`config.mk`:
```
export PLATFORM = ihp-sg13g2
export DESIGN_NAME = uart_tx_arbiter
export DESIGN_NICKNAME = d
export VERILOG_FILES = /design/src/rtl/tx_arb_pkg.sv /design/src/rtl/sync_fifo.sv /design/src/rtl/uart_tx_arbiter.sv
export SDC_FILE = /design/constraint.sdc
export NUM_CORES = 1
export LEC_CHECK = 0
export BUFFER_PORTS_ARGS = -buffer_cell sg13g2_buf_2
export CORE_MARGIN = 20
export CORE_UTILIZATION = 25
export CTS_CLUSTER_SIZE = 4
export DETAILED_ROUTE_END_ITERATION = 6
export PLACE_DENSITY_LB_ADDON = 0.3
export RECOVER_POWER = 50
export SLEW_MARGIN = 20
export SYNTH_ARGS = -nofsm -noshare
export SYNTH_HDL_FRONTEND = slang
export SYNTH_SLANG_ARGS = --single-unit
```
`constraint.sdc`:
```
create_clock -name clk -period 1.8 [get_ports clk]
set_input_delay 0.36 -clock clk [delete_from_list [all_inputs] [get_ports clk]]
set_output_delay 0.36 -clock clk [all_outputs]
set_load 0.01 [all_outputs]
```
`src/rtl/tx_arb_pkg.sv`:
```
// Shared types and constants for the UART transmit arbiter: sender states,
// frame tags and the queue entry width.
package tx_arb_pkg;

  typedef enum logic [1:0] {
    ST_IDLE      = 2'd0,
    ST_WAIT_FREE = 2'd1,
    ST_SEND      = 2'd2,
    ST_WAIT_DONE = 2'd3
  } tx_state_t;

  localparam logic TAG_RF  = 1'b0;
  localparam logic TAG_ALU = 1'b1;

  // Entry = {tag, two data bytes}; RF frames leave the upper byte zero.
  function automatic int entry_width(input int data_width);
    return 2 * data_width + 1;
  endfunction

endpackage

```
`src/rtl/sync_fifo.sv`:
```
// Synchronous FIFO with two write ports so a pair of frames can be queued in
// one cycle. Full/empty are registered from the next-state occupancy.
module sync_fifo #(
  parameter int WIDTH = 17,
  parameter int DEPTH = 4
) (
  input  logic                       clk,
  input  logic                       reset,
  input  logic                       push0,
  input  logic [WIDTH-1:0]           push0_data,
  input  logic                       push1,
  input  logic [WIDTH-1:0]           push1_data,
  input  logic                       pop,
  output logic [WIDTH-1:0]           head_data,
  output logic                       full,
  output logic                       empty,
  output logic [$clog2(DEPTH):0]     count
);

  localparam int AW = $clog2(DEPTH);
  localparam int CW = AW + 1;

  logic [WIDTH-1:0] mem [DEPTH];
  logic [AW-1:0]    wr_ptr_reg, wr_ptr_next, rd_ptr_reg, rd_ptr_next;
  logic [AW-1:0]    wr_ptr1;
  logic [CW-1:0]    count_reg, count_next;
  logic             full_reg, empty_reg;
  logic             pop_ok;

  // The caller guarantees capacity for pushes; pops on an empty queue are ignored.
  assign pop_ok      = pop && !empty_reg;
  assign wr_ptr1     = wr_ptr_reg + AW'(push0);
  assign wr_ptr_next = wr_ptr_reg + AW'(push0) + AW'(push1);
  assign rd_ptr_next = rd_ptr_reg + AW'(pop_ok);
  assign count_next  = count_reg + CW'(push0) + CW'(push1) - CW'(pop_ok);

  always_ff @(posedge clk) begin
    if (push0) mem[wr_ptr_reg] <= push0_data;
    if (push1) mem[wr_ptr1]    <= push1_data;
  end

  always_ff @(posedge clk) begin
    if (reset) begin
      wr_ptr_reg <= '0;
      rd_ptr_reg <= '0;
      count_reg  <= '0;
      full_reg   <= 1'b0;
      empty_reg  <= 1'b1;
    end else begin
      wr_ptr_reg <= wr_ptr_next;
      rd_ptr_reg <= rd_ptr_next;
      count_reg  <= count_next;
      full_reg   <= (count_next == CW'(DEPTH));
      empty_reg  <= (count_next == '0);
    end
  end

  assign head_data = mem[rd_ptr_reg];
  assign full      = full_reg;
  assign empty     = empty_reg;
  assign count     = count_reg;

endmodule

```
`src/rtl/uart_tx_arbiter.sv`:
```
// Queues RF (1-byte) and ALU (2-byte) result frames and feeds them byte by
// byte into UART_TX via the Busy handshake, abandoning a frame on a lost ack.
module uart_tx_arbiter
  import tx_arb_pkg::*;
#(
  parameter int DATA_WIDTH  = 8,
  parameter int FIFO_DEPTH  = 4,
  parameter int ACK_TIMEOUT = 255
) (
  input  logic                    clk,
  input  logic                    reset,
  input  logic [DATA_WIDTH-1:0]   RdData,
  input  logic                    RdData_Valid,
  input  logic [2*DATA_WIDTH-1:0] ALU_OUT,
  input  logic                    OUT_VALID,
  input  logic                    Busy,
  output logic [DATA_WIDTH-1:0]   TX_P_DATA,
  output logic                    TX_D_VLD,
  output logic                    Fifo_Full,
  output logic                    Overflow,
  output logic                    Ack_Timeout
);

  localparam int EW = entry_width(DATA_WIDTH);
  localparam int CW = $clog2(FIFO_DEPTH) + 1;
  localparam int TW = $clog2(ACK_TIMEOUT + 1);

  logic [EW-1:0]  rf_entry, alu_entry;
  logic [EW-1:0]  push0_data, push1_data, fifo_head;
  logic           push0, push1, fifo_pop;
  logic           fifo_full, fifo_empty;
  logic [CW-1:0]  fifo_count, free_slots;
  logic           drop;

  tx_state_t               state_reg, state_next;
  logic [EW-1:0]           frame_reg, frame_next;
  logic                    byte_idx_reg, byte_idx_next;
  logic [DATA_WIDTH-1:0]   tx_data_reg, tx_data_next;
  logic                    tx_vld_reg, tx_vld_next;
  logic [TW-1:0]           to_cnt_reg, to_cnt_next, to_cnt_inc;
  logic                    ack_to_reg, ack_to_next;
  logic                    ovf_reg;
  logic [DATA_WIDTH-1:0]   cur_byte;

  assign rf_entry   = {TAG_RF, {DATA_WIDTH{1'b0}}, RdData};
  assign alu_entry  = {TAG_ALU, ALU_OUT};
  assign free_slots = CW'(FIFO_DEPTH) - fifo_count;

  // Slot decisions use the pre-edge occupancy, so a pop this cycle never makes room.
  always_comb begin
    push0      = 1'b0;
    push1      = 1'b0;
    push0_data = rf_entry;
    push1_data = alu_entry;
    drop       = 1'b0;
    if (RdData_Valid && OUT_VALID) begin
      if (free_slots >= CW'(2)) begin
        push0 = 1'b1;
        push1 = 1'b1;
      end else if (free_slots == CW'(1)) begin
        push0 = 1'b1;
        drop  = 1'b1;
      end else begin
        drop  = 1'b1;
      end
    end else if (RdData_Valid) begin
      if (!fifo_full) push0 = 1'b1;
      else            drop  = 1'b1;
    end else if (OUT_VALID) begin
      push0_data = alu_entry;
      if (!fifo_full) push0 = 1'b1;
      else            drop  = 1'b1;
    end
  end

  sync_fifo #(
    .WIDTH (EW),
    .DEPTH (FIFO_DEPTH)
  ) u_fifo (
    .clk        (clk),
    .reset      (reset),
    .push0      (push0),
    .push0_data (push0_data),
    .push1      (push1),
    .push1_data (push1_data),
    .pop        (fifo_pop),
    .head_data  (fifo_head),
    .full       (fifo_full),
    .empty      (fifo_empty),
    .count      (fifo_count)
  );

  // ALU frames go out low byte first.
  assign cur_byte   = byte_idx_reg ? frame_reg[2*DATA_WIDTH-1:DATA_WIDTH]
                                   : frame_reg[DATA_WIDTH-1:0];
  assign to_cnt_inc = to_cnt_reg + TW'(1);

  always_comb begin
    state_next    = state_reg;
    frame_next    = frame_reg;
    byte_idx_next = byte_idx_reg;
    tx_data_next  = tx_data_reg;
    tx_vld_next   = tx_vld_reg;
    to_cnt_next   = to_cnt_reg;
    ack_to_next   = 1'b0;
    fifo_pop      = 1'b0;
    case (state_reg)
      ST_IDLE: begin
        if (!fifo_empty) begin
          fifo_pop      = 1'b1;
          frame_next    = fifo_head;
          byte_idx_next = 1'b0;
          state_next    = ST_WAIT_FREE;
        end
      end
      ST_WAIT_FREE: begin
        if (!Busy) begin
          tx_data_next = cur_byte;
          tx_vld_next  = 1'b1;
          to_cnt_next  = '0;
          state_next   = ST_SEND;
        end
      end
      ST_SEND: begin
        if (Busy) begin
          tx_vld_next = 1'b0;
          state_next  = ST_WAIT_DONE;
        end else begin
          to_cnt_next = to_cnt_inc;
          // Ack never came: drop whatever is left of this frame.
          if (to_cnt_inc == TW'(ACK_TIMEOUT)) begin
            tx_vld_next = 1'b0;
            ack_to_next = 1'b1;
            state_next  = ST_IDLE;
          end
        end
      end
      ST_WAIT_DONE: begin
        if (!Busy) begin
          if (frame_reg[EW-1] == TAG_ALU && !byte_idx_reg) begin
            byte_idx_next = 1'b1;
            state_next    = ST_WAIT_FREE;
          end else begin
            state_next    = ST_IDLE;
          end
        end
      end
      default: state_next = ST_IDLE;
    endcase
  end

  always_ff @(posedge clk) begin
    if (reset) begin
      state_reg    <= ST_IDLE;
      frame_reg    <= '0;
      byte_idx_reg <= 1'b0;
      tx_data_reg  <= '0;
      tx_vld_reg   <= 1'b0;
      to_cnt_reg   <= '0;
      ack_to_reg   <= 1'b0;
      ovf_reg      <= 1'b0;
    end else begin
      state_reg    <= state_next;
      frame_reg    <= frame_next;
      byte_idx_reg <= byte_idx_next;
      tx_data_reg  <= tx_data_next;
      tx_vld_reg   <= tx_vld_next;
      to_cnt_reg   <= to_cnt_next;
      ack_to_reg   <= ack_to_next;
      ovf_reg      <= drop;
    end
  end

  assign TX_P_DATA   = tx_data_reg;
  assign TX_D_VLD    = tx_vld_reg;
  assign Fifo_Full   = fifo_full;
  assign Overflow    = ovf_reg;
  assign Ack_Timeout = ack_to_reg;

endmodule

```
---- Word level (Yosys, flattened, before mapping) ----
Memories as Yosys holds them, arrays and structs flattened. A register that Yosys moved wholly into a read port is not among the register bits.
Index checks and enable logic that the tools add are counted.
word-level totals
  output and inout bits ................... 12
  memories ................................ 1
  bits in registers ....................... 31
  bits in writable memories ............... 68
  input port bits ......................... 29
  word-level logic and storage cells ...... 95
operators by class
  order comparisons ....................... 1
  bitwise gates (word level) .............. 3
  muxes and demuxes ....................... 42
  reductions and logical operators ........ 16
  eq/ne operators ......................... 12
  $add $sub $neg .......................... 8
memory list
  name        words  bits a word  read ports  clocked after Yosys merged registers in  wr ports  RTL line         source
  u_fifo.mem  4      17           1           1                                        2         sync_fifo.sv:23  logic [WIDTH-1:0] mem [DEPTH];
operators by type and width
  operator                                                                             count
  17-bit 2-to-1 mux                                                                    3
  1-bit 2-to-1 mux                                                                     27
  8-bit 2-to-1 mux                                                                     3
  8-bit one-hot mux with 2 select lines                                                1
  2-bit 2-to-1 mux                                                                     5
  2-bit inequality test, second input constant                                         5
  8-bit by 1-bit adder with 8-bit output, second input constant                        1
  8-bit == test, second input constant                                                 1
  2-bit one-hot mux with 4 select lines                                                1
  4-bit AND reduction                                                                  2
  2-bit by 1-bit adder with 2-bit output                                               3
  3-bit by 1-bit adder with 3-bit output                                               2
  3-bit AND reduction                                                                  2
  2-bit == test, second input constant                                                 2
  1-bit one-hot mux with 2 select lines                                                2
  2-bit AND reduction                                                                  2
  2-bit nonzero test                                                                   2
  3-bit by 1-bit == test with 1-bit output, second input constant                      1
  3-bit == test, second input constant                                                 1
  3-bit by 2-bit greater-or-equal comparator with 1-bit output, second input constant  1
  1-bit logical AND                                                                    3
  3-bit logical NOT                                                                    1
  3-bit inequality test, second input constant                                         1
  1-bit NOT                                                                            3
  6 further kinds                                                                      7

---- Longest topological paths before layout ----
Gate-level depths: netlist of the first run.
  word-level depth ........................ 9
  gate-level depth with buffers ........... 11
  gate-level depth less buffers ........... 7

---- By module ----
Synthesis of the first run repeated with hierarchy kept, for this count alone.
second synthesis, totals
  cells, all modules ...................... 646
  area, all modules ....................... 11252.8 µm²
modules (own cells, without submodules)
  module           cells an instance  area an instance (µm²)  sequential area each (µm²)  instances
  sync_fifo        410                7438.9                  3772.1                      1
  uart_tx_arbiter  236                3813.8                  1910.6                      1

---- Worst setup path after synthesis of the first run ----
Ideal clock, no wire load.
  kind .................................... input-to-reg
  start point ............................. input port OUT_VALID
  end point ............................... memory u_fifo.mem[0][6]
  stages .................................. 11
  required time ........................... 1.680 ns
  path slack .............................. 0.389 ns
  data arrival time ....................... 1.290 ns
  path through ............................ buf_4 -> and2_1 -> a221oi_1 -> buf_4 -> or2_1 -> buf_2 -> o21ai_1 -> buf_4 -> buf_8 -> a22oi_1 -> nand2_1
RTL lines
  item         RTL line               source
  from (decl)  uart_tx_arbiter.sv:15  input logic OUT_VALID,
  to (decl)    sync_fifo.sv:23

==> metrics.txt, run 1 <==
status=finished with violations; violated checks=max-fanout violations; period utilisation layout=0.8609; pins over their fanout limit=1; clock tree buffer depth=3; CTS sink cnt=around 120; All-Layer GR Usage=0.04730; initial antenna violation count=0; Post-DRT Antenna Nets=0; dominant synthesized flop cell=dfrbpq_1; # DRC=0; total of max-cap violations=0; max reg flops=68; f_max=about 0.65 GHz; H-tree levels=5; Slew @ Worst Pin=approximately 0.45 ns; Synth warnings=1; Resized cells post-CTS=0; post-layout util=0.3174; CTS tree=built; Post-Syn Area=~11000 sq um; RSZ-0062 raised after global routing=no; Core Rows=54; power density cells=around 820 nW/um^2; Initial Util=0.2556; Core Area=around 43000 sq um; post-cts hold buffer count=0; Die Y=around 250 microns; Initial DRT Pass Iterations=4; critical path cell sequence=nor2_1 > a221oi_1 > nor2_1 > a21o_1 > buf_1 > a22oi_1 > nand2_1; largest net degree at the start of global routing=17; commonest non-fill, non-tap cell in the layout=nand2_1; final setup fails=0; final max-slew violation count=0; Diodes inserted=0; max_slew headroom=0.8217; WL per Instance=25.36 microns; gr ovfl total=0; buffers and inverters on the worst path=1; hold crit path type=input pin to flip-flop; flops & latches, synth=116; clk_skew=roughly 0.0074 ns; CP most frequent cell=nor2_1; routability cong.=a little under 0.5; drt via density=between 5 and 6; root buf cell=buf_8; DPL Wire Length=16.13 mm; global-route wire length before repair=33.19 mm; insertion delay to the later sink of the worst-skew pair=between 0.3 and 0.4 ns; Cells after Synth=about 630; Post-CTS Repair Setup Buffers=0; vias in the first global route=about 5.0k; CP arrival=between 1.5 and 2 ns; IO Port Bufs=40; Die Area=61750 sq um; LEAKAGE=1876 nW; Clock transition at path regs=0.02 ns; final hold violations=0; Die X=around 250 microns; Seq/Total Area, Yosys=0.5230; routed vias=4780; critical path type=flip-flop to flip-flop; crit-path max FO=6; Syn Area/Cell=about 17 sq um; Area Growth Syn to Fin=24.19%; total negative slack=0 ns; IO Count=41; CTS Buf Count=49; VDD IR max=9.631 mV; share of cells above drive strength 1=0.1118; DRT Wirelength=between 20 and 25 mm; Required @ worst endpoint=just over 2 ns; starting DRC count in detailed routing=207; CP startpoint kind=flip-flop; tap cell count=0; Final min period=between 1.5 and 2 ns; CP max stage cell=nor2_1; Unique masters post-synth=35; commonest cells after routing, fill and taps aside=nand2_1 (125), dfrbpq_1 (116), tiehi (116); CP delay by family, top=simple AND/OR/NAND/NOR gates; Critical Path Sink Type=flip-flop; max incr delay on CP=roughly 0.30 ns; nets=869
path summary, 6_finish.rpt:
check	end	cells past startpoint	slack [ns]	from
hold / removal	u_fifo.mem[0][5]$_DFFE_PP_	3	0.18	ALU_OUT[5]
hold reg to reg	u_fifo.mem[3][4]$_DFFE_PP_	2	0.28	u_fifo.mem[3][4]$_DFFE_PP_
setup reg to reg	u_fifo.mem[2][2]$_DFFE_PP_	7	0.25	u_fifo.count[1]$_SDFF_PP0_
setup / recovery	u_fifo.mem[2][2]$_DFFE_PP_	7	0.25	u_fifo.count[1]$_SDFF_PP0_
power breakdown:
| group | switching, W | total, W | internal [W] |
|---|---|---|---|
| Sequential | 0.000383 | 0.00514 | 0.00475 |
| Clock | 0.00105 | 0.00370 | 0.00265 |
| Combinational | 0.00115 | 0.00219 | 0.00104 |
logic make-up after synthesis:
logic type | after synthesis | share of synthesized area
xor+xnor | 9 | 0.01202
mux | 18 | 0.06128
flops | 116 | 0.5230
other cells | 1 | 0.0006679
simple gates | 226 | 0.1712
buf+inv | 101 | 0.08282
compound gates | 158 | 0.1491
cells in the mapped netlist (all sizes together), types with 8 or more instances:
| cell type | count | area share |
|---|---|---|
| and2 | 10 | 0.0083 |
| a22oi | 65 | 0.065 |
| nor2 | 27 | 0.019 |
| nand3 | 8 | 0.0067 |
| nor3 | 14 | 0.012 |
| a21o | 9 | 0.011 |
| mux4 | 17 | 0.060 |
| nand2 | 126 | 0.084 |
| o21ai | 36 | 0.030 |
| a21oi | 43 | 0.037 |
| nand2b | 8 | 0.0067 |
| dfrbpq | 116 | 0.52 |
| inv | 47 | 0.024 |
| nor2b | 11 | 0.0092 |
| buf | 54 | 0.059 |
worst min-delay path, delay by kind of cell:
| family | cells | cell delay, ns |
|---|---|---|
| buf+inv | 1 | 0.07 |
| simple gates | 2 | 0.08 |
final cells by class:
cell class,instances,area [sq um]
Multi-Input combinational cell,411,4264
Inverter,47,257.6
Tie cell,116,841.9
Sequential cell,116,5683
Clock inverter,12,65.32
Clock buffer,49,1504
Timing Repair Buffer,99,881.8
Fill cell,2841,29030
metal layers:
| metal | routed length [microns] | global-route usage | up-vias |
|---|---|---|---|
| Metal1 | - | - | 2612 |
| Metal4 | 290 | 0 | 0 |
| Metal5 | 0 | 0 | - |
| Metal2 | 11400 | 0.1124 | 2109 |
| Metal3 | 9861 | 0.08008 | 59 |
metrics by stage:
| stage | total power (W) | worst slack (ns) | hold slack [ns] | area (sq um) | cells |
|---|---|---|---|---|---|
| final | 0.01103 | 0.2503 | 0.1785 | 13500 | 850 |
| after global routing | 0.01157 | 0.09618 | 0.1555 | 13500 | 850 |
| after CTS | 0.01115 | 0.3152 | 0.1517 | 13580 | 850 |
| after detailed placement | 0.007418 | 0.1218 | 0.2732 | 12010 | 789 |
| after global placement | 0.007404 | 0.1542 | 0.2684 | 12010 | 789 |
| after floorplan | 0.006795 | 0.3894 | 0.2602 | 11700 | 744 |
(Power assumes the default switching activity.)
==> run 2: changes to the inputs <==
ABC_AREA = 1   (was not set)
==> run 2 against run 1 <==
Effect of this change:
- die area decreased by 2.0%
- first-iteration DRC count shrank 12%
- the run still ends with max-fanout violations unresolved
- largest cell class unchanged
- sequential power rose by 0.8%
- utilization increased by 0.79 points
- highest routed layer unchanged
- critical path type unchanged
- global-route usage rose by 0.069 points
- worst hold slack worse by 0.022 ns
- clock power barely moved
- fmax decreased by 0.45%
- count of clock-buffer cells in the layout did not move
==> metrics.txt, run 2 <==
Final min period=1.557 ns (+0.007082 ns); largest net degree at the start of global routing=17 (unchanged); hold_ws=0.1566 ns (-0.02191 ns); Die Area=60500 sq um (-2.0%); mux contribution to synthesized area=0.01369 (-0.04759); drt via density=5.351 (-4.9%); CP most frequent cell=nand2_1; crit-path max FO=5 (-1); routed vias=4960 (+3.8%); clk_skew=0.003153 ns (-0.004284 ns); VDD IR max=7.455 mV (-23%); largest cells by area after synthesis=dfrbpq_1 (54%), nand2_1 (9.0%), o21ai_1 (8.7%), a21oi_1 (6.8%), inv_1 (4.2%); Unique masters post-synth=30 (-14%); Cells after Synth=694 (+10%); vias in the first global route=5113 (+2.0%); CP startpoint kind=flip-flop; Slew @ Worst Pin=0.3514 ns (-0.09564 ns); CTS sink cnt=116 (unchanged); global-route wire length before repair=32.94 mm (-0.76%); Seq/Total Area, Yosys=0.5359 (+0.01290); Initial Util=0.2577 (+0.002081); root buf cell=buf_8; initial antenna violation count=0 (unchanged); Clock transition at path regs=0.02 ns (about the same); Post-CTS Repair Setup Buffers=0 (unchanged); simple-gate share of the synthesized area=0.1725 (+0.001314); top cells by count, synth=nand2_1 (131), dfrbpq_1 (116), o21ai_1 (102); IO Port Bufs=40 (unchanged); power density cells=831.1 nW/um^2 (+1.7%); Synth warnings=1 (unchanged); Post-DRT Antenna Nets=0 (unchanged); tap cell count=0 (unchanged); area share of xor/xnor cells in the synthesized design=0.009582 (-0.002441); post-cts hold buffer count=0 (unchanged); total of max-cap violations=0 (unchanged); Critical Path Sink Type=flip-flop; pins over their fanout limit=1 (unchanged); critical path cell sequence=nor3_1 > nor2_1 > a21oi_2 > inv_4 > nand2_1 > nand2_1 > nand2_2 > nand2_2 > inv_4 > nor2_2 > a21oi_2 > buf_1 > nand2_1 > o21ai_1; CTS tree=built; All-Layer GR Usage=0.04799 (+0.0006875); total negative slack=0 ns (unchanged); insertion delay to the later sink of the worst-skew pair=0.36 ns (about the same); CP max stage cell=dfrbpq_1; final max-slew violation count=0 (unchanged); Die X=246.0 microns (-1.0%); most common cell in the netlist=nand2_1; CTS Buf Count=49 (unchanged); f_max=0.6424 GHz (-0.45%); critical path type=flip-flop to flip-flop; final hold violations=0 (unchanged); DRT Wirelength=21.62 mm (+0.30%); Required @ worst endpoint=2.02 ns (-0.02 ns); Die Y=246.0 microns (-1.0%); commonest non-fill, non-tap cell in the layout=nand2_1; Area Growth Syn to Fin=26.26%; max_slew headroom=0.8599 (+0.03814); dpl ws=0.06305 ns (-0.05878 ns); Post-Syn Area=10610 sq um (-2.4%); violated checks=max-fanout violations; dominant synthesized flop cell=dfrbpq_1; Core Area=41160 sq um (-3.2%); RSZ-0062 raised after global routing=no; max reg flops=68 (unchanged); commonest cells after routing, fill and taps aside=nand2_1 (131), dfrbpq_1 (116), tiehi (116); Diodes inserted=0 (unchanged); Final Power=0.01113 W (+0.92%); IO Count=41 (unchanged); largest family of logic cells by synthesized area=compound AO/OA/AOI/OAI gates; Syn Area/Cell=15.28 sq um (-12%); H-tree levels=5 (unchanged); Fillers=2755 (-3.0%); hold crit path type=input pin to flip-flop; max incr delay on CP=0.22 ns (-0.08 ns); Initial DRT Pass Iterations=4 (unchanged); share of cells above drive strength 1=0.1068 (-0.004969); DPL Wire Length=16.32 mm (+1.2%); final setup fails=0 (unchanged); flops & latches, synth=116 (unchanged); routability cong.=0.5018 (+4.0%); top-area cell type share of the netlist area=0.5359 (+0.01290); gr ovfl total=0 (unchanged); WL per Instance=23.32 microns (-8.0%); Resized cells post-CTS=0 (unchanged); area leader, netlist=dfrbpq_1; Core Rows=53 (-1.9%); Compound-Gate Fraction of Synth Area=0.1893 (+0.04026); final worst slack=0.2432 ns (-0.007082 ns); # DRC=0 (unchanged); clock tree buffer depth=3 (unchanged); LEAKAGE=1797 nW (-4.2%); CP arrival=1.78 ns (about the same); nets=946 (+8.9%); starting DRC count in detailed routing=182 (-12%); period utilisation layout=0.8649 (+0.003934); status=finished with violations
==> run 2: cell types whose count changed in the layout (fill, tap and decap cells not counted), sizes merged, moves of 7 or more <==
| cell | previous run | this run |
|---|---|---|
| nand2 | 126 | 136 |
| a22oi | 65 | 26 |
| o21ai | 36 | 102 |
| buf | 148 | 141 |
| a21oi | 43 | 82 |
| nand3 | 8 | 27 |
| a21o | 9 | 2 |
| mux2 | 1 | 8 |
| mux4 | 17 | 0 |
| inv | 59 | 99 |
| and2 | 10 | 0 |
==> run 2: final cells by class <==
type / count / area (sq um) / share of cell area
timing repair buffer: 92 / 747.5 / 0.05583
multi-input combinational: 455 / 4053 / 0.3027
clock buffer: 49 / 1504 / 0.1123
tie: 116 / 841.9 / 0.06287
clock inverter: 12 / 65.32 / 0.004878
inverter: 87 / 495.3 / 0.03699
sequential: 116 / 5683 / 0.4244
==> run 2: routing by layer <==
layer   global-route usage  vias to the layer above  wire length, microns
Metal1                   -                     2738                     -
Metal2              0.1055                     2139                 10610
Metal4            0.001794                        0                   639
Metal3             0.08633                       83                 10370
Metal5                   0                        -                     0
==> run 2: cells by family (layout without fill, tap and decap cells) <==
family	after synthesis	in the layout
simple gates	227	227
compound gates	213	213
buf+inv	122	240
flops	116	116
mux	8	8
xor+xnor	7	7
other cells	1	116
==> run 2: report_power, final <==
group	total (W)	internal, W	switching, W
Clock	0.00370	0.00265	0.00105
Combinational	0.00225	0.000801	0.00145
Sequential	0.00518	0.00489	0.000293
Total	0.0111	0.00834	0.00279
==> run 2: critical path, delay by kind of cell, from the launching register on <==
family	cells	cell delay, ns
and+or+nand+nor	8	0.59
DFF	1	0.22
AOI/OAI and AO/OA	3	0.33
buffers and inverters	3	0.25
==> run 2: path summary, 6_finish.rpt <==
| path | from | to | slack (ns) | depth (start not counted) |
|---|---|---|---|---|
| hold reg to reg | u_fifo.mem[0][10]$_DFFE_PP_ | u_fifo.mem[0][10]$_DFFE_PP_ | 0.29 | 2 |
| setup reg to reg | u_fifo.count[1]$_SDFF_PP0_ | u_fifo.mem[2][9]$_DFFE_PP_ | 0.24 | 14 |
| hold / removal | reset | to_cnt_reg[3]$_SDFFE_PP0P_ | 0.16 | 2 |
| setup / recovery | u_fifo.count[1]$_SDFF_PP0_ | u_fifo.mem[2][9]$_DFFE_PP_ | 0.24 | 14 |
==> run 2: per-stage QoR <==
| step | std cells | util | instance area [sq um] |
|---|---|---|---|
| CTS | 927 | 0.3266 | 13440 |
| finish | 927 | 0.3253 | 13390 |
| global placement | 866 | 0.2885 | 11870 |
| floorplan | 809 | - | 11440 |
| detailed placement | 866 | 0.2885 | 11870 |
| global route | 927 | 0.3253 | 13390 |
==> run 3: changes to the inputs <==
GPL_ROUTABILITY_DRIVEN = 0   (was not set)
REMOVE_ABC_BUFFERS = 1   (was not set)
==> run 3 against run 2 <==
Effect of this change:
- largest power group unchanged
- first-iteration DRC count down 0.55%
- global-route usage about the same
- fmax down 0.37%
- sequential power about the same
- the run still ends with max-fanout violations unresolved
- critical endpoint is now u_fifo.mem[2][11]$_DFFE_PP_
==> metrics.txt, run 3 (same netlist as run 2, synthesis figures left out) <==
status=finished with violations; violated checks=max-fanout violations; clk_skew=0.005538 ns (+0.002384 ns); CTS Buf Count=49 (unchanged); switching power share of the total=0.2481 (-0.002555); power density cells=828.1 nW/um^2 (-0.36%); insertion delay to the later sink of the worst-skew pair=0.37 ns (about the same); Pint=0.008334 W (about the same); final hold violations=0 (unchanged); Area Growth Syn to Fin=26.25% (about the same); critical path endpoint=u_fifo.mem[2][11]$_DFFE_PP_; post-cts hold buffer count=0 (unchanged); Required @ worst endpoint=2.03 ns (about the same); hold_ws=0.1590 ns (+0.002378 ns); commonest cells after routing, fill and taps aside=nand2_1 (133), dfrbpq_1 (116), tiehi (116); period utilisation layout=0.8681 (+0.003217); max reg flops=68 (unchanged); clock share of power=0.334 (about the same); LEAKAGE=1788 nW (-0.52%); CP startpoint kind=flip-flop; Worst Setup SP=u_fifo.count[2]$_SDFF_PP0_; Initial DRT Pass Iterations=4 (unchanged); reg2reg start=u_fifo.count[2]$_SDFF_PP0_; largest net degree at the start of global routing=17 (unchanged); f_max=0.6400 GHz (-0.37%); final setup fails=0 (unchanged); tap cell count=0 (unchanged); critical path cell sequence=inv_1 > nor3_2 > nor2_1 > a21oi_1 > inv_4 > nand2_1 > nand2_1 > nand2_1 > nand2_1 > inv_4 > nor2_2 > a21oi_2 > buf_1 > nand2_1 > o21ai_1; Critical Path Sink Type=flip-flop; Resized cells post-CTS=0 (unchanged); Final min period=1.563 ns (+0.005790 ns); Slew @ Worst Pin=0.3008 ns (-0.05057 ns); critical path type=flip-flop to flip-flop; Die Area=60500 sq um (unchanged); Worst Reg-to-Reg Cells=15 (+1); WL per Instance=22.65 microns (-2.9%); crit-path max FO=8 (+3); Hold Startpoint=Busy; hold crit path type=input pin to flip-flop; VDD IR max=19.69 mV (+160%); IO Port Bufs=40 (unchanged); Final Power=0.01109 W (-0.38%); reg2reg setup slack=0.24 ns (about the same); CP max stage cell=dfrbpq_1; share of cells above drive strength 1=0.1023 (-0.004536); root buf cell=buf_8; GRT Max-Usage Layer=Metal2; Metal3 Routed Length=10.25 mm (-1.1%); Metal3 Usage GRT=0.08337 (-0.002960); pins over their fanout limit=1 (unchanged); H-tree levels=5 (unchanged); clock tree buffer depth=3 (unchanged); CP most frequent cell=nand2_1; RSZ-0062 raised after global routing=no; CTS tree=built; Metal4 usage in global routing=0.0006457 (-0.001148); drt via density=5.235 (-2.2%); CP arrival=1.80 ns (+0.02 ns); Core Area=41160 sq um (unchanged); max_slew headroom=0.8800 (+0.02017); combinational share of power=0.201 (about the same); routed vias=4863 (-2.0%); global-route wire length before repair=32.82 mm (-0.37%); WL Metal4=239 microns (-63%); Clock transition at path regs=0.02 ns (about the same); total of max-cap violations=0 (unchanged); vias in the first global route=5118 (+0.098%); Core Rows=53 (unchanged); nets=948 (+0.21%); reg-to-reg endpoint=u_fifo.mem[2][11]$_DFFE_PP_; DRT Wirelength=21.04 mm (-2.7%); WP depth=15 (+1); CP delay by family, top=simple AND/OR/NAND/NOR gates; All-Layer GR Usage=0.04750 (-0.0004891); Die Y=246.0 microns (unchanged); starting DRC count in detailed routing=181 (-0.55%); # DRC=0 (unchanged); Die X=246.0 microns (unchanged); CTS sink cnt=116 (unchanged); Post-CTS Repair Setup Buffers=0 (unchanged); IO Count=41 (unchanged); buffers and inverters on the worst path=4 (+1); Post-DRT Antenna Nets=0 (unchanged); final max-slew violation count=0 (unchanged); commonest non-fill, non-tap cell in the layout=nand2_1; Metal2 WL=10.55 mm (-0.59%); Seq pwr share=0.465 (about the same); Initial Util=0.2577 (unchanged); initial antenna violation count=0 (unchanged); Global Route Metal2 Usage=0.1083 (+0.002726); Diodes inserted=0 (unchanged); max incr delay on CP=0.21 ns (about the same); DPL Wire Length=15.90 mm (-2.6%); total negative slack=0 ns (unchanged); gr ovfl total=0 (unchanged); Switch Pwr=0.002751 W (-1.4%)
## run 3: how the worst min path moves through the flow
stage / cells past startpoint / endpoint
3_3_place_gp: 2 / u_fifo.mem[0][10]$_DFFE_PP_
6_report: 2 / Ack_Timeout$_SDFF_PP0_
4_1_cts: 2 / Ack_Timeout$_SDFF_PP0_
2_1_floorplan: 2 / u_fifo.mem[0][10]$_DFFE_PP_
5_1_grt: 2 / Ack_Timeout$_SDFF_PP0_
3_5_place_dp: 2 / u_fifo.mem[0][14]$_DFFE_PP_
## run 3: per-stage QoR
stage / instances / cell area (sq um) / worst slack, ns / util
after floorplan: 774 / 11100 / 0.2641 / -
after global placement: 868 / 11880 / 0.1526 / 0.2887
after detailed placement: 868 / 11880 / 0.1413 / 0.2887
after CTS: 929 / 13450 / 0.3041 / 0.3268
after global routing: 929 / 13390 / 0.08785 / 0.3253
final: 929 / 13390 / 0.2374 / 0.3253
## run 3: layout make-up
class | count | area (sq um)
multi-input cells | 455 | 4052
flip-flops and latches | 116 | 5683
inverters | 87 | 488.1
tie cells | 116 | 841.9
repair buffers | 94 | 754.8
clock buffers | 49 | 1504
clock inverters | 12 | 65.32
fillers | 2786 | 27770
## run 3: power groups by stage
stage	Sequential (W)	Combinational, W	Clock [W]
finish	0.00516	0.00223	0.00370
global route	0.00523	0.00259	0.00389
CTS	0.00517	0.00231	0.00375
detailed placement	0.00519	0.00230	0
global placement	0.00519	0.00228	0
floorplan	0.00516	0.00147	0
## run 3: routing by layer
metal   up-vias  part of all wire
Metal1     2739                 -
Metal3       41              0.49
Metal2     2083              0.50
Metal5        -                 0
Metal4        0             0.011
